==> config.mk <==
export PLATFORM = asap7
export DESIGN_NAME = ram_port_arbiter
export DESIGN_NICKNAME = d
export VERILOG_FILES = /design/src/rtl/ram_port_arbiter.sv
export SDC_FILE = /design/constraint.sdc
export NUM_CORES = 1
export LEC_CHECK = 0
export ABC_AREA = 1
export BUFFER_PORTS_ARGS = -buffer_cell BUFx3_ASAP7_75t_R
export CORE_ASPECT_RATIO = 1.2
export CORE_MARGIN = 1.5
export CORE_UTILIZATION = 52
export CORNER = BC
export DETAILED_ROUTE_END_ITERATION = 10
export GPL_TIMING_DRIVEN = 0
export PLACE_DENSITY = 0.81
export SYNTH_ARGS = -nofsm -noshare
export SYNTH_HDL_FRONTEND = slang
export SYNTH_SLANG_ARGS = --single-unit
==> constraint.sdc <==
# times in ps, capacitances in fF
create_clock -name clk -period 190 [get_ports clk]
set_input_delay 19 -clock clk [delete_from_list [all_inputs] [get_ports clk]]
set_output_delay 19 -clock clk [all_outputs]
set_load 3 [all_outputs]
==> src/rtl/ram_port_arbiter.sv <==
// Round-robin arbiter sharing one single-port RAM between the core sequencer
// (port C) and the serial program loader (port L). The winner's request is
// latched at grant, the RAM strobe is held for WAIT_CYC cycles, then a
// one-cycle ack is returned together with the read data. Port C can lock the
// RAM so that a multi-access sequence is not interleaved with loader traffic.
module ram_port_arbiter #(
    parameter int ADDR_W   = 8,
    parameter int DATA_W   = 8,
    parameter int WAIT_CYC = 1
) (
    input  logic              clk,
    input  logic              reg_clear_n,
    input  logic              c_req,
    input  logic              c_we,
    input  logic [ADDR_W-1:0] c_addr,
    input  logic [DATA_W-1:0] c_wdata,
    input  logic              c_lock,
    output logic              c_ack,
    input  logic              l_req,
    input  logic              l_we,
    input  logic [ADDR_W-1:0] l_addr,
    input  logic [DATA_W-1:0] l_wdata,
    output logic              l_ack,
    output logic [DATA_W-1:0] rdata,
    output logic [ADDR_W-1:0] ram_addr,
    output logic [DATA_W-1:0] ram_wdata,
    output logic              ram_r,
    output logic              ram_w,
    input  logic [DATA_W-1:0] ram_rdata,
    output logic [1:0]        gnt,
    output logic              busy
);

    localparam int CNT_W = (WAIT_CYC > 1) ? $clog2(WAIT_CYC) : 1;

    typedef enum logic [1:0] {
        S_IDLE   = 2'd0,
        S_ACCESS = 2'd1,
        S_RESP   = 2'd2
    } state_t;

    state_t            state_q, state_d;
    logic [CNT_W-1:0]  cnt_q, cnt_d;
    logic              last_l_q, last_l_d;     // 1: loader won the previous grant
    logic              lock_own_q, lock_own_d; // core holds the RAM
    logic [1:0]        gnt_q, gnt_d;
    logic [ADDR_W-1:0] addr_q, addr_d;
    logic [DATA_W-1:0] wdata_q, wdata_d;
    logic [DATA_W-1:0] rdata_q, rdata_d;
    logic              we_q, we_d;             // latched direction of the access
    logic              rd_q, rd_d;
    logic              wr_q, wr_d;
    logic              c_ack_q, c_ack_d;
    logic              l_ack_q, l_ack_d;

    logic              elig_c, elig_l, pick_l, sel_we;

    // Next-state logic: arbitration in IDLE, strobe timing in ACCESS, ack in RESP
    always_comb begin
        state_d    = state_q;
        cnt_d      = cnt_q;
        last_l_d   = last_l_q;
        lock_own_d = lock_own_q;
        gnt_d      = gnt_q;
        addr_d     = addr_q;
        wdata_d    = wdata_q;
        rdata_d    = rdata_q;
        we_d       = we_q;
        rd_d       = rd_q;
        wr_d       = wr_q;
        c_ack_d    = 1'b0;
        l_ack_d    = 1'b0;
        elig_c     = c_req;
        elig_l     = l_req & ~lock_own_q;
        pick_l     = elig_l & (~elig_c | ~last_l_q);
        sel_we     = pick_l ? l_we : c_we;

        case (state_q)
            S_IDLE: begin
                if (!c_lock) begin
                    lock_own_d = 1'b0;
                end
                if (elig_c || elig_l) begin
                    if (pick_l) begin
                        gnt_d   = 2'b10;
                        addr_d  = l_addr;
                        wdata_d = l_wdata;
                    end else begin
                        gnt_d      = 2'b01;
                        addr_d     = c_addr;
                        wdata_d    = c_wdata;
                        lock_own_d = c_lock;
                    end
                    we_d     = sel_we;
                    rd_d     = ~sel_we;
                    wr_d     = sel_we;
                    last_l_d = pick_l;
                    cnt_d    = CNT_W'(WAIT_CYC - 1);
                    state_d  = S_ACCESS;
                end
            end
            S_ACCESS: begin
                if (cnt_q != '0) begin
                    cnt_d = cnt_q - 1'b1;
                end else begin
                    if (!we_q) begin
                        rdata_d = ram_rdata;
                    end
                    rd_d    = 1'b0;
                    wr_d    = 1'b0;
                    c_ack_d = gnt_q[0];
                    l_ack_d = gnt_q[1];
                    state_d = S_RESP;
                end
            end
            S_RESP: begin
                gnt_d   = 2'b00;
                state_d = S_IDLE;
            end
            default: begin
                gnt_d   = 2'b00;
                rd_d    = 1'b0;
                wr_d    = 1'b0;
                state_d = S_IDLE;
            end
        endcase
    end

    // State register; reset aborts any access in flight without an ack
    always_ff @(posedge clk) begin
        if (!reg_clear_n) begin
            state_q    <= S_IDLE;
            cnt_q      <= '0;
            last_l_q   <= 1'b1;
            lock_own_q <= 1'b0;
            gnt_q      <= 2'b00;
            addr_q     <= '0;
            wdata_q    <= '0;
            rdata_q    <= '0;
            we_q       <= 1'b0;
            rd_q       <= 1'b0;
            wr_q       <= 1'b0;
            c_ack_q    <= 1'b0;
            l_ack_q    <= 1'b0;
        end else begin
            state_q    <= state_d;
            cnt_q      <= cnt_d;
            last_l_q   <= last_l_d;
            lock_own_q <= lock_own_d;
            gnt_q      <= gnt_d;
            addr_q     <= addr_d;
            wdata_q    <= wdata_d;
            rdata_q    <= rdata_d;
            we_q       <= we_d;
            rd_q       <= rd_d;
            wr_q       <= wr_d;
            c_ack_q    <= c_ack_d;
            l_ack_q    <= l_ack_d;
        end
    end

    assign c_ack     = c_ack_q;
    assign l_ack     = l_ack_q;
    assign rdata     = rdata_q;
    assign ram_addr  = addr_q;
    assign ram_wdata = wdata_q;
    assign ram_r     = rd_q;
    assign ram_w     = wr_q;
    assign gnt       = gnt_q;
    assign busy      = (state_q != S_IDLE);

endmodule
==> impl_metrics.csv, run 1 <==
group,metric,value,unit
outcome,status,"complete, no violations",
sta,worst_slack,15.0,ps
setup_path,r2r-end,"ram_addr[6]",
floorplan,core_area,56.9,um2
power,p_leak,23.1,nW
placement,dpl-instance-area,39.7,um2
synth,avgSynthCellArea,0.125,um2
power,p_total,0.841,mW
sta,drv_slew,0,
placement,gp_congestion,0.514,
cells_and_area,final_area,41.2,um2
floorplan,rows,30,
setup_path,r2r_start,"state_q[1]",
route,avgViaCountPerCell,5.44,
cells_and_area,n_fill_cell,313,
synth,synth-seq-area-share,32.7,%
clocking,cts_resized,0,
route,m2_length,229,um
cells_and_area,mostFrequentLayoutCells,"BUFx3, INVx1, AOI21x1",
setup_path,critPathLaunchType,"flip-flop",
setup_path,crit_path_end,"ram_addr[6]",
cells_and_area,diodes,0,
synth,synth_fa_ha_area_share,0,%
setup_path,rr_worst_depth,6,
synth,syn_nets,297,
setup_path,end_kind,"flip-flop",
setup_path,slowest_stage,"DFFHQNx1",
floorplan,die_y,11.5,um
placement,numPlacedInstances,387,
power,ir_drop,5.71,mV
clocking,ctsLongestPathBuffers,2,
route,wl_per_cell,1.50,um
global_routing,grt_max_degree,13,
clocking,cts_tree,"built",
sta,post-route-period-util,92.1,%
synth,synth_compound_area_share,27.6,%
global_routing,grt_pass1_wl,1.03,mm
setup_path,critPathMaxStageDelay,61,ps
synth,synthCells,250,
cells_and_area,utilization,72.5,%
clocking,clock_latency,39,ps
route,drcViolationCount,0,
sta,max_clock_freq,5710,MHz
synth,synth-warning-count,1,
clocking,clk_pin_slew,29,ps
synth,ys_ff_latch,35,
route,totalWireLength,607,um
min_path,hold_start,"c_wdata[6]",
setup_path,critical_path_class,"flip-flop to flip-flop",
cells_and_area,final_common_cell,"BUFx3",
clocking,cts.sinks,35,
synth,synth_cell_types,21,
setup_path,crit_fanout,10,
floorplan,io_pins,78,
sta,fin_skew,3.72,ps
route,wl_m3,282,um
sta,tns,0,ps
cells_and_area,layout-drive-gt1-share,39.6,%
placement,io_buffers,77,
route,vias,2209,
cells_and_area,fin_nets,392,
placement,dpl.hpwl,489,um
route,highest_layer,"M5",
cells_and_area,final_cells,406,
synth,synth-simple-area-share,25.5,%
setup_path,crit_start,"state_q[1]",
sta,tightest_slew,55.3,ps
sta,rsz0062_at_grt,"false",
setup_path,rrSetupSlack,15,ps
cells_and_area,area_growth,32.3,%
synth,syn_area,31.2,um2
global_routing,grt_usage,6.90,%
synth,synth_xor_area_share,0,%
clocking,cts_root_buf,"BUFx2",
sta,setup_viol,0,
sta,relSlewSlack,82.7,%
setup_path,cp_cell_sequence,"NAND2x2 > NOR2x2 > INVx5 > BUFx12f > NAND2x2 > AOI21x1",
route,firstDrtPassIters,2,
floorplan,die_w,10.1,um
clocking,h-tree-depth,2,
setup_path,worstPathArrival,203,ps
floorplan,die_area,116,um2
global_routing,grt_overflow,0,
synth,synth_comb_area_leader,"compound AO/OA/AOI/OAI gates",
route,ant_nets,0,
route,drtIter0Drc,38,
flow_run,maxCapViolations,0,
setup_path,crit_path_frequent_cell,"NAND2x2",
setup_path,critPathRequiredTime,218,ps
sta,timing.hold.ws,1.23,ps
sta,fin_crit,175,ps
global_routing,first_global_vias,2344,
clocking,cts_buffers,5,
placement,pre_cts_ws,22.5,ps
floorplan,initial_core_util,54.8,%
power,p_per_area,20400,mW/mm2
route,dr_wl_m4,52,um
sta,hold_viol,0,
clocking,cts_setup_buffers,0,
min_path,hold_class,"primary input to flip-flop",
## flip-flops by register name, indices dropped and copies added, names as in the netlist, 2 cells and up
name       cells
ram_addr       8
ram_wdata      8
rdata          8
gnt            2
state_q        2
## worst min path at each step
stage	to	slack, ps	depth (start not counted)
2_1_floorplan	state_q[1]	22	1
3_3_place_gp	rdata[7]	35	3
3_5_place_dp	rdata[3]	35	3
4_1_cts	ram_wdata[0]	0.9	5
5_1_grt	ram_wdata[3]	0.3	5
6_report	ram_wdata[6]	1	5
## cell families (layout without fill, tap and decap cells)
| family | Yosys count | count (layout) |
|---|---|---|
| DFF | 35 | 35 |
| AOI/OAI and AO/OA | 71 | 71 |
| buffers and inverters | 81 | 177 |
| and+or+nand+nor | 63 | 63 |
## cells in the mapped netlist
cell type / number / share of area (%)
AND2x2: 3 / 0.84
AND3x1: 2 / 0.56
AOI211x1: 7 / 3.9
AOI21x1: 41 / 15
BUFx12f: 1 / 0.84
BUFx2: 4 / 0.94
BUFx3: 4 / 1.1
BUFx6f: 2 / 0.94
DFFHQNx1: 35 / 33
INVx1: 66 / 9.3
INVx2: 2 / 0.37
INVx5: 2 / 0.65
NAND2x1: 13 / 3.6
NAND2x2: 14 / 6.5
NAND3x2: 1 / 0.94
NOR2x1: 9 / 2.5
NOR2x2: 2 / 0.94
NOR3x1: 18 / 9.3
OA21x2: 5 / 1.6
OAI21x1: 18 / 6.7
OR2x2: 1 / 0.28
## critical path, delay by kind of cell (launching register included)
family / cells / cell delay, ps
compound gates: 1 / 8
flops: 1 / 61
buf+inv: 2 / 35
simple gates: 3 / 54
## repair_timing
action | in CTS | in global routing
setup endpoints to repair | 0 | 0
endpoints found under the hold margin | 14 | 0
hold buffers | 11 | 0
## metal layers
metal | track usage, % | vias to the layer above
M4 | 3.41 | 47
M7 | 0 | -
M3 | 13.4 | 108
M6 | 0 | 0
M5 | 3.41 | 0
M1 | - | 956
M2 | 13.6 | 1098
## final cells by class
cell class	instances	area, um2	share of cell area (%)
multi-input combinational	134	16.6	40.2
sequential	35	10.2	24.7
timing repair buffer	88	7.54	18.3
inverter	70	3.21	7.78
tap	60	1.75	4.24
buffer	11	1.20	2.90
clock buffer	6	0.598	1.45
clock inverter	2	0.175	0.424
## power by group
group	switching [mW]	internal, mW
logic	0.189	0.131
clock network	0.107	0.0789
registers	0.0166	0.319
total	0.312	0.529
(Power assumes the default switching activity.)
==> run 2, diff against run 1 <==
--- a/config.mk
+++ b/config.mk
@@ -14,3 +14,2 @@
 export DETAILED_ROUTE_END_ITERATION = 10
-export GPL_TIMING_DRIVEN = 0
 export PLACE_DENSITY = 0.81
==> constraint.sdc (replaced) <==
# times in ps, capacitances in fF
create_clock -name clk -period 190 [get_ports clk]
set_input_delay 38 -clock clk [delete_from_list [all_inputs] [get_ports clk]]
set_output_delay 38 -clock clk [all_outputs]
set_load 3 [all_outputs]
==> run 2 against run 1 <==
Against the previous run: setup slack better by 9.4 ps; hold slack gained 10 ps; register-to-register slack gained 9 ps; combinational power down 3%; sequential share of layout area grew 0.67 points; via count decreased by 0.81%; utilization fell by 1.9 points; cell area is 2.7% lower; cell count decreased by 3.4%.
==> impl_metrics.csv, run 2 (synthesized netlist as in run 1, its figures left out) <==
group,metric,value,unit
sta,tightest_slew,68.6,ps
outcome,status,"complete, no violations",
clocking,cts_tree,"built",
clocking,clk_pin_slew,24,ps
clocking,hold_buffers,0,
sta,timing.hold.ws,11.7,ps
sta,max_clock_freq,6040,MHz
cells_and_area,fin_nets,379,
route,totalWireLength,594,um
floorplan,die_y,11.5,um
clocking,cts_setup_buffers,0,
clocking,cts.sinks,35,
cells_and_area,layout-drive-gt1-share,37.0,%
clocking,h-tree-depth,2,
flow_run,maxCapViolations,0,
sta,fin_crit,166,ps
route,firstDrtPassIters,2,
floorplan,initial_core_util,54.8,%
route,drcViolationCount,0,
power,p_per_area,20400,mW/mm2
global_routing,grt_pass1_wl,996,um
setup_path,critPathRequiredTime,221,ps
global_routing,grt_overflow,0,
setup_path,end_kind,"flip-flop",
sta,rsz0062_at_grt,"false",
floorplan,die_area,116,um2
floorplan,rows,30,
cells_and_area,regArea,10.2,um2
power,ir_drop,6.03,mV
placement,io_buffers,77,
route,vias,2191,
floorplan,die_w,10.1,um
setup_path,critPathMaxStageDelay,51,ps
cells_and_area,final_cells,392,
sta,drv_slew,0,
setup_path,slowest_stage,"DFFHQNx1",
sta,relSlewSlack,78.6,%
floorplan,core_area,56.9,um2
placement,dpl.hpwl,495,um
setup_path,critical_path_class,"flip-flop to flip-flop",
power,p_total,0.818,mW
setup_path,crit_family,"flip-flops",
setup_path,crit_fanout,17,
sta,post-route-period-util,87.2,%
route,avgViaCountPerCell,5.59,
clocking,clock_latency,37,ps
clocking,cts_buffers,5,
clocking,cts_resized,0,
route,ant_nets,0,
cells_and_area,multiInputGateArea,16.6,um2
setup_path,worstPathArrival,196,ps
global_routing,grt_usage,6.59,%
route,wl_per_cell,1.52,um
placement,numPlacedInstances,385,
setup_path,cp_num_buf_inv,1,
cells_and_area,n_fill_cell,313,
power,p_leak,22.5,nW
min_path,hold_class,"primary input to flip-flop",
cells_and_area,final_common_cell,"BUFx3",
cells_and_area,diodes,0,
placement,gp_congestion,0.504,
clocking,cts_root_buf,"BUFx2",
cells_and_area,area_growth,28.8,%
sta,fin_skew,2.89,ps
global_routing,grt_max_degree,20,
sta,hold_viol,0,
setup_path,cp_cell_sequence,"AOI21x1 > NOR2x2 > INVx5 > AOI21x1 > AND2x2",
clocking,ctsLongestPathBuffers,2,
setup_path,critPathLaunchType,"flip-flop",
floorplan,io_pins,78,
setup_path,crit_path_frequent_cell,"AOI21x1",
sta,setup_viol,0,
route,drtIter0Drc,27,
global_routing,first_global_vias,2182,
sta,tns,0,ps
cells_and_area,mostFrequentLayoutCells,"BUFx3, INVx1, AOI21x1",
## run 2: cell count changes in the layout (fill, tap and decap cells not counted)
cell,before,now
INVx5,3,2
BUFx4f,0,1
BUFx3,81,83
BUFx12f,1,0
BUFx2,20,5
INVx3,1,0
BUFx6f,2,3
## run 2: area by class of cell
type	instances	area share (%)
clock buffers	7	1.78
inverters	70	7.99
multi-input cells	134	41.3
flip-flops and latches	35	25.4
well taps	60	4.36
repair buffers	86	19.2
## run 2: power by group
group | internal, mW | leakage (nW) | switching, mW
logic | 0.123 | 16.3 | 0.187
registers | 0.319 | 5.66 | 0.0157
clock network | 0.0835 | 0.533 | 0.0904
total | 0.525 | 22.5 | 0.293
## run 2: worst register-to-register path, delay by kind of cell, from the launching register on
kind,cells,stage delay (ps)
AND/OR/NAND/NOR,2,42
AO/OA/AOI/OAI,2,37
buffers and inverters,1,28
flip-flops,1,51
## run 2: layer usage
layer | GRT usage, % | vias up | routed length [um]
M5 | 3.44 | 0 | 51
M4 | 3.24 | 46 | 65
M2 | 14.3 | 1082 | 224
M7 | 0 | - | 0
M3 | 11.6 | 134 | 253
M1 | - | 929 | -
M6 | 0 | 0 | 0
## run 2: path summary, 6_finish.rpt
check                                   from       end  slack, ps  cells after the start
worst max-delay path              lock_own_q      we_q         24                      5
worst max register to register    lock_own_q      we_q         24                      5
worst min register to register      rdata[7]  rdata[7]         41                      1
worst min-delay path            ram_rdata[7]  rdata[7]         12                      3
## run 2: per-stage QoR
step / setup WS (ps) / utilization, % / area [um2]
detailed placement: 23.0 / 69.4 / 39.4
global placement: 27.5 / 69.4 / 39.4
finish: 24.4 / 70.6 / 40.2
CTS: 23.6 / 70.6 / 40.2
global route: 18.0 / 70.6 / 40.2
floorplan: 25.4 / - / 31.2
